File: config.mk
export PLATFORM = ihp-sg13g2
export DESIGN_NAME = uart_reg_bridge
export DESIGN_NICKNAME = d
export VERILOG_FILES = /design/src/rtl/uart_reg_bridge.sv
export SDC_FILE = /design/constraint.sdc
export NUM_CORES = 1
export LEC_CHECK = 0
export ABC_CLOCK_PERIOD_IN_PS = 1300
export BUFFER_PORTS_ARGS = -buffer_cell sg13g2_buf_2
export CAP_MARGIN = 5
export CORE_MARGIN = 20
export CORE_UTILIZATION = 43
export CTS_BUF_LIST = sg13g2_buf_16
export DETAILED_ROUTE_END_ITERATION = 7
export HOLD_SLACK_MARGIN = 0.08
export PLACE_DENSITY_LB_ADDON = 0.12
export SLEW_MARGIN = 20
export SYNTH_ARGS = -nofsm -noshare
export SYNTH_HDL_FRONTEND = slang
export SYNTH_SLANG_ARGS = --single-unit
File: constraint.sdc
create_clock -name clk -period 1.3 [get_ports clk]
set_clock_uncertainty 0.2 [all_clocks]
set_input_delay 0.26 -clock clk [delete_from_list [all_inputs] [get_ports clk]]
set_output_delay 0.26 -clock clk [all_outputs]
set_load 0.01 [all_outputs]
File: src/rtl/uart_reg_bridge.sv
// uart_reg_bridge
// Turns a byte stream from a UART receiver into single register accesses and
// sends the response bytes back through a UART transmitter.
//   Commands: 'W' addr d[MSB]..d[LSB]  -> register write, reply 'K'
//             'R' addr                  -> register read, reply data MSB first
//             anything else             -> reply 'E'
// Ports:
//   clk, rst                 clock and synchronous active-high reset
//   rx_valid/rx_ready/rx_data  incoming command bytes (valid/ready handshake)
//   tx_valid/tx_ready/tx_data  outgoing reply bytes (valid/ready handshake)
//   reg_valid/reg_ready      register access request / completion
//   reg_write, reg_addr, reg_wdata, reg_rdata  register access payload
//   busy                     high whenever a command is in progress
module uart_reg_bridge #(
  parameter int DataBytes     = 4,
  parameter int TimeoutCycles = 800000
) (
  input  logic                   clk,
  input  logic                   rst,
  input  logic                   rx_valid,
  output logic                   rx_ready,
  input  logic [7:0]             rx_data,
  output logic                   tx_valid,
  input  logic                   tx_ready,
  output logic [7:0]             tx_data,
  output logic                   reg_valid,
  input  logic                   reg_ready,
  output logic                   reg_write,
  output logic [7:0]             reg_addr,
  output logic [8*DataBytes-1:0] reg_wdata,
  input  logic [8*DataBytes-1:0] reg_rdata,
  output logic                   busy
);

  localparam int DW   = 8 * DataBytes;
  // A zero timeout still needs a legal (unused) 1-bit counter.
  localparam int TmoW = (TimeoutCycles > 0) ? $clog2(TimeoutCycles + 1) : 1;
  localparam logic [TmoW-1:0] TmoLast =
    (TimeoutCycles > 0) ? TmoW'(TimeoutCycles - 1) : '0;
  localparam logic [2:0] LastByte = 3'(DataBytes - 1);

  localparam logic [2:0] IDLE     = 3'd0;
  localparam logic [2:0] GET_ADDR = 3'd1;
  localparam logic [2:0] GET_DATA = 3'd2;
  localparam logic [2:0] BUS      = 3'd3;
  localparam logic [2:0] REPLY    = 3'd4;

  localparam logic [7:0] CMD_WRITE = 8'h57;
  localparam logic [7:0] CMD_READ  = 8'h52;
  localparam logic [7:0] RSP_OK    = 8'h4B;
  localparam logic [7:0] RSP_ERR   = 8'h45;

  logic [2:0]      state;
  logic [2:0]      byte_cnt;
  logic [2:0]      tx_left;   // reply bytes still to send after the one on tx_data
  logic [TmoW-1:0] tmo_cnt;
  logic [DW-1:0]   resp;      // remaining read-reply bytes, next one in the top byte

  logic rx_fire, tx_fire, bus_done, tmo_hit;
  logic [DW-1:0] wdata_shifted, resp_shifted, rdata_shifted;

  // Byte shifts collapse to plain loads when the register is a single byte.
  generate
    if (DataBytes == 1) begin : g_one_byte
      assign wdata_shifted = rx_data;
      assign resp_shifted  = '0;
      assign rdata_shifted = '0;
    end else begin : g_multi_byte
      assign wdata_shifted = {reg_wdata[DW-9:0], rx_data};
      assign resp_shifted  = {resp[DW-9:0], 8'h00};
      assign rdata_shifted = {reg_rdata[DW-9:0], 8'h00};
    end
  endgenerate

  assign rx_ready = (state == IDLE) || (state == GET_ADDR) || (state == GET_DATA);
  assign busy     = (state != IDLE);
  assign rx_fire  = rx_valid && rx_ready;
  assign tx_fire  = tx_valid && tx_ready;
  assign bus_done = reg_valid && reg_ready;
  // An accepted byte wins over an expiring timeout in the same cycle.
  assign tmo_hit  = (TimeoutCycles > 0) && (tmo_cnt == TmoLast) && !rx_fire;

  always_ff @(posedge clk) begin
    if (rst) begin
      state     <= IDLE;
      byte_cnt  <= 3'd0;
      tx_left   <= 3'd0;
      tmo_cnt   <= '0;
      resp      <= '0;
      reg_valid <= 1'b0;
      reg_write <= 1'b0;
      reg_addr  <= 8'h00;
      reg_wdata <= '0;
      tx_valid  <= 1'b0;
      tx_data   <= 8'h00;
    end else begin
      case (state)
        IDLE: begin
          if (rx_fire) begin
            if (rx_data == CMD_WRITE || rx_data == CMD_READ) begin
              reg_write <= (rx_data == CMD_WRITE);
              tmo_cnt   <= '0;
              state     <= GET_ADDR;
            end else begin
              tx_valid <= 1'b1;
              tx_data  <= RSP_ERR;
              tx_left  <= 3'd0;
              state    <= REPLY;
            end
          end
        end
        GET_ADDR: begin
          if (rx_fire) begin
            reg_addr <= rx_data;
            tmo_cnt  <= '0;
            if (reg_write) begin
              byte_cnt <= 3'd0;
              state    <= GET_DATA;
            end else begin
              reg_valid <= 1'b1;
              state     <= BUS;
            end
          end else if (tmo_hit) begin
            state <= IDLE;
          end else if (TimeoutCycles > 0) begin
            tmo_cnt <= tmo_cnt + 1'b1;
          end
        end
        GET_DATA: begin
          if (rx_fire) begin
            reg_wdata <= wdata_shifted;
            tmo_cnt   <= '0;
            byte_cnt  <= byte_cnt + 3'd1;
            if (byte_cnt == LastByte) begin
              reg_valid <= 1'b1;
              state     <= BUS;
            end
          end else if (tmo_hit) begin
            state <= IDLE;
          end else if (TimeoutCycles > 0) begin
            tmo_cnt <= tmo_cnt + 1'b1;
          end
        end
        BUS: begin
          if (bus_done) begin
            reg_valid <= 1'b0;
            tx_valid  <= 1'b1;
            state     <= REPLY;
            if (reg_write) begin
              tx_data <= RSP_OK;
              tx_left <= 3'd0;
            end else begin
              // First reply byte goes straight out; the rest wait in resp.
              tx_data <= reg_rdata[DW-1 -: 8];
              resp    <= rdata_shifted;
              tx_left <= LastByte;
            end
          end
        end
        REPLY: begin
          if (tx_fire) begin
            if (tx_left == 3'd0) begin
              tx_valid <= 1'b0;
              state    <= IDLE;
            end else begin
              tx_data <= resp[DW-1 -: 8];
              resp    <= resp_shifted;
              tx_left <= tx_left - 3'd1;
            end
          end
        end
        default: state <= IDLE;
      endcase
    end
  end

endmodule

Word-level counts from Yosys, hierarchy flattened
Cells that the tools add are included.
{"block": "word_totals", "out_inout_bits": 53, "ff_bits": 112, "latch_bits": 0, "memories": 0, "mem_bits_rw": 0, "romBits": 0, "word_cells": 115, "in_bits": 45}
{"block": "classes", "multipliers": 0, "order_cmp": 0, "shift": 0, "add_sub_neg": 3, "div_mod_pow": 0, "bitwise": 0, "eq_ne": 23, "n_reduce_logical": 27, "mux": 51}
{"cell": "$mux W32", "count": 4}
{"cell": "$mux W20", "count": 4}
{"cell": "$pmux W32 S2", "count": 1}
{"cell": "$mux W3", "count": 17}
{"cell": "$mux W8", "count": 6}
{"cell": "$pmux W20 S2", "count": 1}
{"cell": "$pmux W8 S3", "count": 1}
{"cell": "$ne A2 B2 Y1 const B", "count": 11}
{"cell": "$add A20 B1 Y20 const B", "count": 1}
{"cell": "$eq A20 B20 Y1 const B", "count": 1}
{"cell": "$reduce_and A6 Y1", "count": 3}
{"cell": "$eq A8 B7 Y1 const B", "count": 2}
{"cell": "$pmux W3 S5", "count": 1}
{"cell": "$mux W1", "count": 11}
{"cell": "$reduce_and A5 Y1", "count": 2}
{"cell": "$eq A3 B2 Y1 const B", "count": 3}
{"cell": "$pmux W3 S3", "count": 1}
{"cell": "$reduce_bool A3 Y1", "count": 3}
{"cell": "$reduce_and A4 Y1", "count": 2}
{"cell": "$logic_not A3 Y1", "count": 2}
{"cell": "$pmux W1 S3", "count": 2}
{"cell": "$pmux W3 S2", "count": 1}
{"cell": "$reduce_bool A2 Y1", "count": 3}
{"cell": "$logic_and A1 B1 Y1", "count": 4}
{"cell": "other kinds (13)", "count": 17}

Longest topological paths before layout
Gate-level depths: netlist (run 1).
{"block": "depth", "depth_word": 9, "mapped_depth": 9, "mapped_depth_nobuf": 6}

Worst setup path before layout (run 1)
OpenSTA, ideal clock, no wires.
{"block": "synth_timing", "kind": "input to register", "start": "input rx_valid", "end": "register tmo_cnt[11]", "path_buffers": 2, "setup_slack_ns": -0.138, "setup_time_ns": 0.120, "cell_stages": 8, "required_time_ns": 0.980, "t_arrival_ns": 1.118, "path_cell_list": "buf_8 > nor2b_2 > nand3_1 > o21ai_1 > buf_4 > nand4_1 > xor2_1 > nor2_2"}
{"block": "synth_between", "elab_chain_len": 5, "word_cells_on_any_way": 8, "classes_between": "eq/ne (2); mux (2); reduce/logical (4)"}
{"item": "start: declaration", "line": "20", "text": "input logic rx_valid,"}
{"item": "$logic_and A1 B1 Y1 *", "line": "77", "text": "assign rx_fire = rx_valid && rx_ready;"}
{"item": "$logic_not A1 Y1", "line": "81", "text": "assign tmo_hit = (TimeoutCycles > 0) && (tmo_cnt == TmoLast) && !rx_fire;"}
{"item": "$logic_and A1 B1 Y1", "line": "81"}
{"item": "$ne A3 B3 Y1 (no line)"}
{"item": "$reduce_and A4 Y1 (no line)"}
{"item": "end signal: assignment", "line": "126", "text": "tmo_cnt <= tmo_cnt + 1'b1;"}
{"item": "end signal: assignment", "line": "141", "text": "tmo_cnt <= tmo_cnt + 1'b1;"}
{"item": "end: declaration", "line": "56", "text": "logic [TmoW-1:0] tmo_cnt;"}
Every way passes the cells marked *; elsewhere a longest branch is shown, timed or not.
A chain may end at the register's enable or synchronous reset.

Worst setup path after layout (run 1)
{"block": "layout_timing", "start": "register state[2]", "end": "register tx_data[5]"}
{"block": "layout_between", "elab_chain_len": 6, "word_cells_on_any_way": 16, "classes_between": "eq/ne (9); mux (1); reduce/logical (6)"}
{"item": "start: declaration", "line": "53", "text": "logic [2:0] state;"}
{"item": "start signal: assignment", "line": "85", "text": "state <= IDLE;"}
{"item": "start signal: assignment", "line": "103", "text": "state <= GET_ADDR;"}
{"item": "start signal: assignment", "line": "108", "text": "state <= REPLY;"}
{"item": "$eq A3 B1 Y1 / $logic_not A3 Y1 (equally long branches)", "line": "75, 97"}
{"item": "$logic_or A1 B1 Y1 (2 in series)", "line": "75", "text": "assign rx_ready = (state == IDLE) || (state == GET_ADDR) || (state == GET_DATA);"}
{"item": "$logic_and A1 B1 Y1", "line": "77"}
{"item": "$ne A2 B2 Y1 (no line)"}
{"item": "$reduce_and A6 Y1 (no line)"}
{"item": "end signal: assignment", "line": "154", "text": "tx_data <= reg_rdata[DW-1 -: 8];"}
{"item": "end signal: assignment", "line": "166", "text": "tx_data <= resp[DW-1 -: 8];"}
{"item": "end: declaration", "line": "25", "text": "output logic [7:0] tx_data,"}
Parallel ways exist; a longest one is shown, timed or not.

==> metrics.md, run 1 <==
| Metric | Value |
|---|---|
| Status | `finished with violations` |
| Failing checks | `fanout limit, setup timing` |
| Fraction of layout cells with a size suffix above 1 | `31.9%` |
| Final TNS setup | `-7.92 ns` |
| Register area | `5100 µm²` |
| Antenna-violating nets left | `0` |
| Setup-failing EPs final | `68` |
| Min cycle time layout | `1.49 ns` |
| Vias | `4888` |
| Crit share post-route | `114%` |
| Initial antenna violation count | `0` |
| Worst-path cell chain | `buf_2 -> nand3b_1 -> buf_1 -> a21oi_2 -> a21o_1 -> or3_2 -> buf_2 -> a221oi_1 -> nor3_2` |
| Seq/Total Area, Yosys | `53.6%` |
| # IOs | `just under 100` |
| Yosys warnings | `1` |
| Worst hold path class | `flip-flop to flip-flop` |
| Syn Inst Count | `575` |
| Cell Area, Synth | `9510 µm²` |
| Peak VDD IR | `59600 µV` |
| RR Startpoint | `state[2]$_SDFFE_PP0P_` |
| Crit path launch | `state[2]$_SDFFE_PP0P_` |
| Remaining DRCs | `0` |
| Overall routed net length | `a little over 20000 µm` |
| Global-route wire length before repair | `around 31000 µm` |
| Max-fanout violation count | `1` |
| Largest net degree at the start of global routing | `17` |
| Die height | `189 µm` |
| Dpl ws | `-0.323 ns` |
| Worst path max stage delay | `0.24 ns` |
| Vias in the first global route | `4962` |
| Worst rel slew slack | `89.6%` |
| Area taken by multi-input logic gates | `between 4000 and 5000 µm²` |
| DRT Pass-1 Iters | `4` |
| Fmax | `672 MHz` |
| Dpl cells | `876` |
| HPWL Detailed | `15300 µm` |
| Startpoint types | `flip-flop` |
| Wl on Metal2 | `11600 µm` |
| Core footprint | `21300 µm²` |
| Metal4 routed WL | `between 500 and 600 µm` |
| Clk slew on worst S/H paths | `0.03 ns` |
| Die Wd | `189 µm` |
| Final std cells w/o fill | `951` |
| CTS tree | `built` |
| CP Max Fanout | `6` |
| Final #Nets | `984` |
| Antenna diode count | `0` |
| Number of synthesized register bits | `104` |
| Fillcell total | `1054` |
| Count of final hold-check violations | `0` |
| Via density | `5.14` |
| Average cell area after synthesis | `roughly 17 µm²` |
| Worst Max-Slew Pin Slew | `0.260 ns` |
| Avg WL per Cell | `21.6 µm` |
| Top-area cell type share of the netlist area | `53.6%` |
| Clock Tree Root | `buf_16` |
| Floorplan row count | `38` |
| Tap cells | `0` |
| Total GRT Usage | `7.55%` |
| Metal3 Wirelength | `about 8400 µm` |
| Crit-path most repeated cell | `buf_2` |
| Cell Pwr Density | `785 nW/µm²` |
| CTS Buf Count | `17` |
| RSZ-0062 raised after global routing | `true` |
| Placed standard-cell area | `12000 µm²` |
| Initial Utilization | `around 45%` |
| Clk buf depth | `2` |
| MaxCap Viol Count | `0` |
| Hold_sp | `reg_wdata[30]$_SDFFE_PP0P_` |
| Synth unique cells | `34` |
| Initial drt markers | `253` |
| Gr ovfl total | `0` |
| Critical path arrival | `1.38 ns` |
| Worst path slowest cell | `or3_2` |
| Crit path capture type | `flip-flop` |
| Clock latency on the worst-skew pair | `0.22 ns` |
| Post-synth top area cell | `dfrbpq_1` |
| Layout Cell Area excl Fill | `14200 µm²` |
| CTS H-Tree Depth | `4` |
| IO buf count | `97` |
| Crit path max-delay family | `simple AND/OR/NAND/NOR gates` |
| GP Congestion | `0.509` |
| Req. time, crit path | `around 1.2 ns` |
| Largest cells by area after synthesis | `dfrbpq_1 (54%), nand2_1 (7.6%), nor2_1 (5.6%)` |
| CP Buf/Inv Count | `3` |
| Clk sink count | `104` |
| Die footprint | `between 30000 and 40000 µm²` |
| Setup WS post-layout | `-0.187 ns` |
| WS Path Type | `flip-flop to flip-flop` |
| Pleak | `551 nW` |
| Area growth syn-to-layout | `49.3%` |
| Fin. max-slew vios | `0` |
## routing by layer
metal / track usage [%] / share of wire [%] / vias up
Metal5: 0 / 0 / -
Metal4: 0 / 2.7 / 0
Metal1: - / - / 2665
Metal2: 19.8 / 56 / 2124
Metal3: 11.4 / 41 / 99
## logic make-up (layout without fill, tap and decap cells)
group	Yosys count	count (layout)	synth area share, %
compound gates	94	94	9.77
xor+xnor	20	20	3.05
mux	16	16	3.05
flops	104	104	53.6
buf+inv	49	322	4.98
other cells	1	104	0.0763
simple gates	291	291	25.5
## registers in the layout, summed over array words and instances, names as in the netlist
signal and cells:
tx_left 3, state 3, reg_valid 1, tx_data 8, tmo_cnt 20, reg_write 1
resp 24, byte_cnt 3, reg_wdata 32, reg_addr 8, tx_valid 1
## cells in the mapped netlist (all sizes together)
master  number
and2        11
nor3        28
and4         3
nand3b       4
a221oi       7
xnor2        2
nor2b       15
or3          3
a21o         3
tiehi        1
nor2        76
inv          6
a21oi       58
nand2b       7
nand4       16
and3         3
xor2        18
o21ai       14
nand2      101
nand3       13
dfrbpq     104
buf         43
mux2        16
a22oi       12
or2         10
nor4         1
## layout by cell type, fill, tap and decap left out, types with 13 or more instances in the layout
cell | synthesis | routed
a21oi_2 | 1 | 18
nand2_2 | 1 | 18
dfrbpq_1 | 104 | 101
dlygate4sd3_1 | 0 | 13
inv_1 | 6 | 19
nor2_1 | 73 | 24
tiehi | 1 | 104
mux2_1 | 16 | 16
buf_8 | 5 | 24
buf_1 | 27 | 107
nor3_2 | 0 | 21
buf_2 | 6 | 129
nor2_2 | 3 | 52
nand4_1 | 16 | 16
buf_16 | 0 | 21
xor2_1 | 18 | 18
nand3_1 | 13 | 13
a21oi_1 | 57 | 40
o21ai_1 | 14 | 14
nand2_1 | 100 | 83
## worst paths after layout
check                                             endpoint  slack, ns  depth (start not counted)
worst min register to register  reg_wdata[30]$_SDFFE_PP0P_        0.1                          2
worst max-delay path               tx_data[5]$_SDFFE_PP0P_      -0.19                          9
worst max register to register     tx_data[5]$_SDFFE_PP0P_      -0.19                          9
worst min-delay path            reg_wdata[30]$_SDFFE_PP0P_        0.1                          2
## repair_timing
item | in CTS | in global routing
pin swaps | 63 | 60
endpoints found under the setup margin | 77 | 104
resized for setup | 92 | 77
setup buffers | 20 | 19
hold endpoints to repair | 13 | 0
hold buffers | 13 | 0
## power by group
group	internal [mW]	switching, mW
clock	1.92	0.966
sequential	4.82	0.155
combinational	1.77	1.51
total	8.51	2.63
## layout make-up
class	count	share of cell area (%)
Sequential cell	104	35.9
Multi-Input combinational cell	421	31.2
Timing Repair Buffer	285	21.3
Clock buffer	17	5.43
Tie cell	104	5.32
Clock inverter	14	0.537
Inverter	6	0.243
## worst min-delay path: cells and delay by family (launching register included)
kind / cells / cell delay (ns)
DFF: 1 / 0.17
AOI/OAI and AO/OA: 1 / 0.05
and+or+nand+nor: 1 / 0.03
## per-stage QoR
stage,hold slack [ns],util (%),power (mW)
6_report,0.0979,66.6,11.1
5_1_grt,0.104,66.6,11.6
4_1_cts,0.0813,64.4,10.7
3_5_place_dp,0.0686,56.3,7.39
3_3_place_gp,0.0625,56.3,7.33
2_1_floorplan,0.0531,-,6.54
(Power assumes the default switching activity.)
==> run 2, diff against run 1 <==
--- a/config.mk
+++ b/config.mk
@@ -8,12 +8,15 @@
 export ABC_CLOCK_PERIOD_IN_PS = 1300
 export BUFFER_PORTS_ARGS = -buffer_cell sg13g2_buf_2
 export CAP_MARGIN = 5
+export CELL_PAD_IN_SITES_DETAIL_PLACEMENT = 1
+export CELL_PAD_IN_SITES_GLOBAL_PLACEMENT = 2
 export CORE_MARGIN = 20
-export CORE_UTILIZATION = 43
+export CORE_UTILIZATION = 34
 export CTS_BUF_LIST = sg13g2_buf_16
 export DETAILED_ROUTE_END_ITERATION = 7
 export HOLD_SLACK_MARGIN = 0.08
 export PLACE_DENSITY_LB_ADDON = 0.12
+export SKIP_CTS_REPAIR_TIMING = 1
 export SLEW_MARGIN = 20
 export SYNTH_ARGS = -nofsm -noshare
 export SYNTH_HDL_FRONTEND = slang
==> metrics.md, run 2 (synthesized netlist as in run 1, its figures left out) <==
| Metric | Value |
|---|---|
| Status | `finished with violations` |
| Failing checks | `fanout limit, setup timing` |
| Peak VDD IR | `15500 µV (-74%)` |
| R2R Path End | `tx_data[7]$_SDFFE_PP0P_` |
| Die Wd | `207 µm (+9.8%)` |
| Max FFs per register | `32 (unchanged)` |
| Commonest cells after routing, fill and taps aside | `buf_2 (120), tiehi (104), dfrbpq_1 (99), buf_1 (93), nand2_1 (64)` |
| Reg2reg path depth | `8 (-1)` |
| Fraction of layout cells with a size suffix above 1 | `32.7% (+0.79 points)` |
| CTS H-Tree Depth | `4 (unchanged)` |
| Core footprint | `27200 µm² (+27%)` |
| Worst path slowest cell | `or3_2` |
| Area growth syn-to-layout | `49.9%` |
| Total GRT Usage | `6.73% (-0.82 points)` |
| IO buf count | `97 (unchanged)` |
| MaxCap Viol Count | `0 (unchanged)` |
| Floorplan row count | `43 (+13%)` |
| Critical path arrival | `1.40 ns (+0.02 ns)` |
| Sequential Power Share | `44.3% (-0.3 points)` |
| Clk sink count | `104 (unchanged)` |
| Max-fanout violation count | `1 (unchanged)` |
| Global-route wire length before repair | `33200 µm (+5.6%)` |
| Setup WS post-layout | `-0.195 ns (-0.00798 ns)` |
| CP Max Fanout | `8 (+2)` |
| HPWL Detailed | `17200 µm (+13%)` |
| Count of final hold-check violations | `0 (unchanged)` |
| Antenna-violating nets left | `0 (unchanged)` |
| Worst hold path class | `primary input to flip-flop` |
| Gr ovfl total | `0 (unchanged)` |
| Largest net degree at the start of global routing | `17 (unchanged)` |
| Largest registers | `reg_wdata x32, resp x24, tmo_cnt x20` |
| Req. time, crit path | `1.21 ns (+0.02 ns)` |
| Initial antenna violation count | `0 (unchanged)` |
| Combinational power share | `29.7% (+0.2 points)` |
| Net Sw Frac | `23.7% (+0.028 points)` |
| # IOs | `98 (unchanged)` |
| Worst-path cell chain | `nand3b_1 -> buf_1 -> a21oi_2 -> a21o_1 -> or3_2 -> buf_8 -> a221oi_1 -> nor3_2` |
| Placed standard-cell area | `12000 µm² (+0.14%)` |
| Internal Pwr Total | `8.55 mW (+0.51%)` |
| Initial Utilization | `35.0% (-9.6 points)` |
| Worst setup path end | `tx_data[7]$_SDFFE_PP0P_` |
| CTS Buf Count | `17 (unchanged)` |
| CTS tree | `built` |
| Via density | `5.12 (-0.35%)` |
| Crit path launch | `state[2]$_SDFFE_PP0P_` |
| Crit path capture type | `flip-flop` |
| Worst rel slew slack | `90.4% (+0.77 points)` |
| Clock power share | `26.0% (about the same)` |
| Fin. max-slew vios | `0 (unchanged)` |
| Vias in the first global route | `5203 (+4.9%)` |
| RR Startpoint | `state[2]$_SDFFE_PP0P_` |
| Final #Nets | `966 (-1.8%)` |
| Die height | `207 µm (+9.8%)` |
| Vias | `4784 (-2.1%)` |
| Clock Tree Root | `buf_16` |
| R2R Setup Slk | `-0.20 ns (about the same)` |
| RSZ-0062 raised after global routing | `true` |
| Cell Pwr Density | `786 nW/µm² (+0.13%)` |
| Final std cells w/o fill | `934 (-1.8%)` |
| Startpoint types | `flip-flop` |
| Dpl cells | `874 (-0.23%)` |
| Remaining DRCs | `0 (unchanged)` |
| Fmax | `669 MHz (-0.53%)` |
| Clock latency on the worst-skew pair | `0.23 ns (about the same)` |
| Tap cells | `0 (unchanged)` |
| Setup-failing EPs final | `93 (+37%)` |
| Layout Cell Area excl Fill | `14300 µm² (+0.42%)` |
| Most common cell after layout, fill and taps aside | `buf_2` |
| Min cycle time layout | `1.50 ns (+0.00798 ns)` |
| Worst path max stage delay | `0.26 ns (+0.02 ns)` |
| Clk slew on worst S/H paths | `0.03 ns (about the same)` |
| GP Congestion | `0.484 (-5.0%)` |
| Biggest register | `reg_wdata` |
| Sw power | `2.65 mW (+0.67%)` |
| Antenna diode count | `0 (unchanged)` |
| Worst Max-Slew Pin Slew | `0.241 ns (-0.0192 ns)` |
| Final TNS setup | `-8.63 ns (-0.713 ns)` |
| Clk buf depth | `2 (unchanged)` |
| DRT Pass-1 Iters | `4 (unchanged)` |
| WS Path Type | `flip-flop to flip-flop` |
| Pleak | `814 nW (+48%)` |
| Initial drt markers | `194 (-23%)` |
| Avg WL per Cell | `23.9 µm (+11%)` |
| Die footprint | `42900 µm² (+21%)` |
| Crit share post-route | `115% (+0.61 points)` |
| Overall routed net length | `22300 µm (+8.7%)` |
run 2: changes by cell type in the layout (fill, tap and decap cells not counted), moves of 10 or more:
| cell | change |
|---|---|
| nand2_1 | -19 |
| nor2_2 | -23 |
| a21oi_1 | -10 |
| a21oi_2 | +10 |
| nor2_1 | +23 |
| buf_1 | -14 |
| nand2_2 | +19 |
run 2: worst min-delay path by stage:
stage                                 to                    start  cells after the start  slack [ns]
6_report         tmo_cnt[0]$_SDFFE_PP0P_                      rst                      2        0.06
5_1_grt        reg_wdata[7]$_SDFFE_PP0P_               rx_data[7]                      4        0.09
4_1_cts             resp[9]$_SDFFE_PP0P_             reg_rdata[1]                      3       0.003
3_5_place_dp     tx_left[2]$_SDFFE_PP0P_  tx_left[2]$_SDFFE_PP0P_                      2        0.08
3_3_place_gp     tx_left[2]$_SDFFE_PP0P_  tx_left[2]$_SDFFE_PP0P_                      2        0.07
2_1_floorplan    tx_left[2]$_SDFFE_PP0P_  tx_left[2]$_SDFFE_PP0P_                      2        0.05
run 2: worst max-delay path, delay by kind of cell, from the launching register on:
family                 cells  cell delay, ns
and+or+nand+nor            3            0.42
buffers and inverters      2            0.21
DFF                        1            0.22
AOI/OAI and AO/OA          3            0.31
run 2: metrics by stage:
stage                     utilization, %  setup WS (ns)  hold slack [ns]  total power, mW
after floorplan                        -         -0.123           0.0531             6.54
after global placement              44.2         -0.283           0.0671             7.39
after detailed placement            44.2         -0.337           0.0782             7.49
after CTS                           47.4         -0.279          0.00343             10.4
after global routing                52.5         -0.286           0.0865             11.7
final                               52.5         -0.195           0.0610             11.2
run 2: final cells by class:
class                           instances  area, µm²
Inverter                                6       32.7
Multi-Input combinational cell        421       4450
Timing Repair Buffer                  267       3050
Tie cell                              104        755
Clock inverter                         15       81.6
Fill cell                            1843      12900
Sequential cell                       104       5100
Clock buffer                           17        771
run 2: metal layers:
| metal | wire (µm) | part of all wire, % | GRT usage (%) |
|---|---|---|---|
| Metal2 | 12800 | 57 | 17.3 |
| Metal3 | 9230 | 41 | 10.4 |
| Metal4 | 306 | 1.4 | 0 |
| Metal5 | 0 | 0 | 0 |
run 2: power by group through the flow:
stage	clock network [mW]	registers (mW)	logic [mW]
5_1_grt	3.10	4.99	3.63
4_1_cts	2.98	4.95	2.52
3_5_place_dp	0	4.99	2.50
3_3_place_gp	0	4.98	2.41
6_report	2.91	4.97	3.33
2_1_floorplan	0	4.97	1.57
==> run 3, diff against run 2 <==
--- a/config.mk
+++ b/config.mk
@@ -16,6 +16,7 @@
 export DETAILED_ROUTE_END_ITERATION = 7
 export HOLD_SLACK_MARGIN = 0.08
 export PLACE_DENSITY_LB_ADDON = 0.12
+export REMOVE_ABC_BUFFERS = 1
 export SKIP_CTS_REPAIR_TIMING = 1
 export SLEW_MARGIN = 20
 export SYNTH_ARGS = -nofsm -noshare
==> metrics.md, run 3 (synthesized netlist as in run 1, its figures left out) <==
| Metric | Value |
|---|---|
| HPWL Detailed | `17500 µm (+1.2%)` |
| Largest registers | `reg_wdata x32, resp x24, tmo_cnt x20` |
| Die footprint | `42900 µm² (unchanged)` |
| Worst setup path end | `tx_left[1]$_SDFFE_PP0P_` |
| Setup-failing EPs final | `94 (+1.1%)` |
| Min cycle time layout | `1.50 ns (+0.00369 ns)` |
| DRT Pass-1 Iters | `4 (unchanged)` |
| Clock latency on the worst-skew pair | `0.22 ns (about the same)` |
| Peak VDD IR | `9180 µV (-41%)` |
| Wl on Metal2 | `13300 µm (+4.0%)` |
| Avg WL per Cell | `24.0 µm (+0.33%)` |
| Initial drt markers | `163 (-16%)` |
| Fillcell total | `1856 (+0.71%)` |
| Layout Cell Area excl Fill | `14000 µm² (-1.9%)` |
| GP Congestion | `0.505 (+4.3%)` |
| Setup WS post-layout | `-0.199 ns (-0.00369 ns)` |
| WHS | `0.0736 ns (+0.0126 ns)` |
| Req. time, crit path | `1.19 ns (-0.02 ns)` |
| Clk sink count | `104 (unchanged)` |
| # IOs | `98 (unchanged)` |
| Die Wd | `207 µm (unchanged)` |
| IO buf count | `97 (unchanged)` |
| Total Power | `11.0 mW (-1.7%)` |
| Die height | `207 µm (unchanged)` |
| Fin. max-slew vios | `0 (unchanged)` |
| Max-fanout violation count | `1 (unchanged)` |
| Max Used Layer | `Metal5` |
| Core footprint | `27200 µm² (unchanged)` |
| Vias in the first global route | `5284 (+1.6%)` |
| Status | `finished with violations` |
| Reg2reg path depth | `9 (+1)` |
| Fmax | `667 MHz (-0.25%)` |
| Antenna diode count | `0 (unchanged)` |
| Floorplan row count | `43 (unchanged)` |
| Most common cell after layout, fill and taps aside | `buf_2` |
| Max FFs per register | `32 (unchanged)` |
| Startpoint types | `flip-flop` |
| Largest net degree at the start of global routing | `17 (unchanged)` |
| Total GRT Usage | `6.97% (+0.24 points)` |
| Initial antenna violation count | `0 (unchanged)` |
| Crit path capture type | `flip-flop` |
| Biggest register | `reg_wdata` |
| Commonest cells after routing, fill and taps aside | `buf_2 (121), buf_1 (116), tiehi (104), dfrbpq_1 (100), nand2_1 (92)` |
| Final TNS setup | `-11.22 ns (-2.58 ns)` |
| Global-route wire length before repair | `34200 µm (+3.0%)` |
| Vias | `4878 (+2.0%)` |
| Via density | `5.14 (+0.35%)` |
| CTS H-Tree Depth | `4 (unchanged)` |
| CTS Buf Count | `17 (unchanged)` |
| Placed standard-cell area | `12200 µm² (+1.5%)` |
| MaxCap Viol Count | `0 (unchanged)` |
| Clock Tree Root | `buf_16` |
| Failing checks | `fanout limit, setup timing` |
| Initial Utilization | `35.0% (unchanged)` |
| Clk slew on worst S/H paths | `0.03 ns (about the same)` |
| R2R Path End | `tx_left[1]$_SDFFE_PP0P_` |
| Pleak | `825 nW (+1.4%)` |
| Cell Pwr Density | `788 nW/µm² (+0.22%)` |
| Final #Nets | `988 (+2.3%)` |
| Remaining DRCs | `0 (unchanged)` |
| Worst Max-Slew Pin Slew | `0.220 ns (-0.0205 ns)` |
| Antenna-violating nets left | `0 (unchanged)` |
| Gr ovfl total | `0 (unchanged)` |
| CTS tree | `built` |
| Crit path launch | `state[0]$_SDFFE_PP0P_` |
| Metal3 Wirelength | `9250 µm (+0.28%)` |
| CP Max Fanout | `7 (-1)` |
| WS Path Type | `flip-flop to flip-flop` |
| Tap cells | `0 (unchanged)` |
| Crit share post-route | `115% (+0.28 points)` |
| RR Startpoint | `state[0]$_SDFFE_PP0P_` |
| Clk buf depth | `2 (unchanged)` |
| Area growth syn-to-layout | `47.1%` |
| Dpl ws | `-0.452 ns (-0.115 ns)` |
| Worst hold path class | `flip-flop to flip-flop` |
| Overall routed net length | `22700 µm (+1.9%)` |
| Fraction of layout cells with a size suffix above 1 | `27.9% (-4.7 points)` |
| Worst rel slew slack | `91.2% (+0.82 points)` |
| RSZ-0062 raised after global routing | `true` |
| R2R Setup Slk | `-0.20 ns (about the same)` |
| Metal4 routed WL | `178 µm (-42%)` |
| Critical path arrival | `1.39 ns (about the same)` |
| Count of final hold-check violations | `0 (unchanged)` |
[run 3: cell count changes in the layout (fill, tap and decap cells not counted), sizes merged]
cell | previous run | this run
dlygate4sd3 | 12 | 14
buf | 272 | 292
inv | 21 | 14
[run 3: worst min-delay path by stage]
stage,depth (start not counted),slack [ns],startpoint,endpoint
4_1_cts,3,-0.002,reg_rdata[2],resp[10]$_SDFFE_PP0P_
6_report,2,0.07,tx_left[2]$_SDFFE_PP0P_,tx_left[2]$_SDFFE_PP0P_
5_1_grt,4,0.09,rx_data[1],reg_wdata[1]$_SDFFE_PP0P_
3_3_place_gp,2,0.06,tx_left[2]$_SDFFE_PP0P_,tx_left[2]$_SDFFE_PP0P_
2_1_floorplan,2,0.05,tx_left[2]$_SDFFE_PP0P_,tx_left[2]$_SDFFE_PP0P_
3_5_place_dp,2,0.07,tx_left[2]$_SDFFE_PP0P_,tx_left[2]$_SDFFE_PP0P_
[run 3: worst max-delay path, stage by stage (launching register included)]
cell and delay [ns]:
dfrbpq_2 0.21, buf_2 0.09, or2_1 0.12, buf_1 0.08, a21oi_2 0.08, a21oi_2 0.04, or3_2 0.26, buf_8 0.11
o21ai_1 0.10, a21oi_1 0.09
[run 3: stage by stage]
step | utilization (%) | std cells
finish | 51.5 | 949
global placement | 44.9 | 885
detailed placement | 44.9 | 886
floorplan | - | 635
global route | 51.5 | 949
CTS | 47.9 | 911
[run 3: area by class of cell]
cell class	count	area [µm²]	area share (%)
Clock inverter	8	43.5	0.311
Sequential cell	104	5100	36.5
Tie cell	104	755	5.40
Inverter	6	34.5	0.247
Clock buffer	17	771	5.51
Multi-Input combinational cell	421	4270	30.6
Timing Repair Buffer	289	3000	21.5
[run 3: routing by layer]
layer,vias to the layer above,track usage [%]
Metal1,2665,-
Metal5,-,0
Metal2,2182,18.4
Metal4,4,0
Metal3,27,10.4
[run 3: where the power goes]
group / total [mW] / switching [mW] / internal [mW]
Sequential: 4.96 / 0.144 / 4.82
Clock: 2.87 / 0.966 / 1.90
Combinational: 3.18 / 1.51 / 1.67
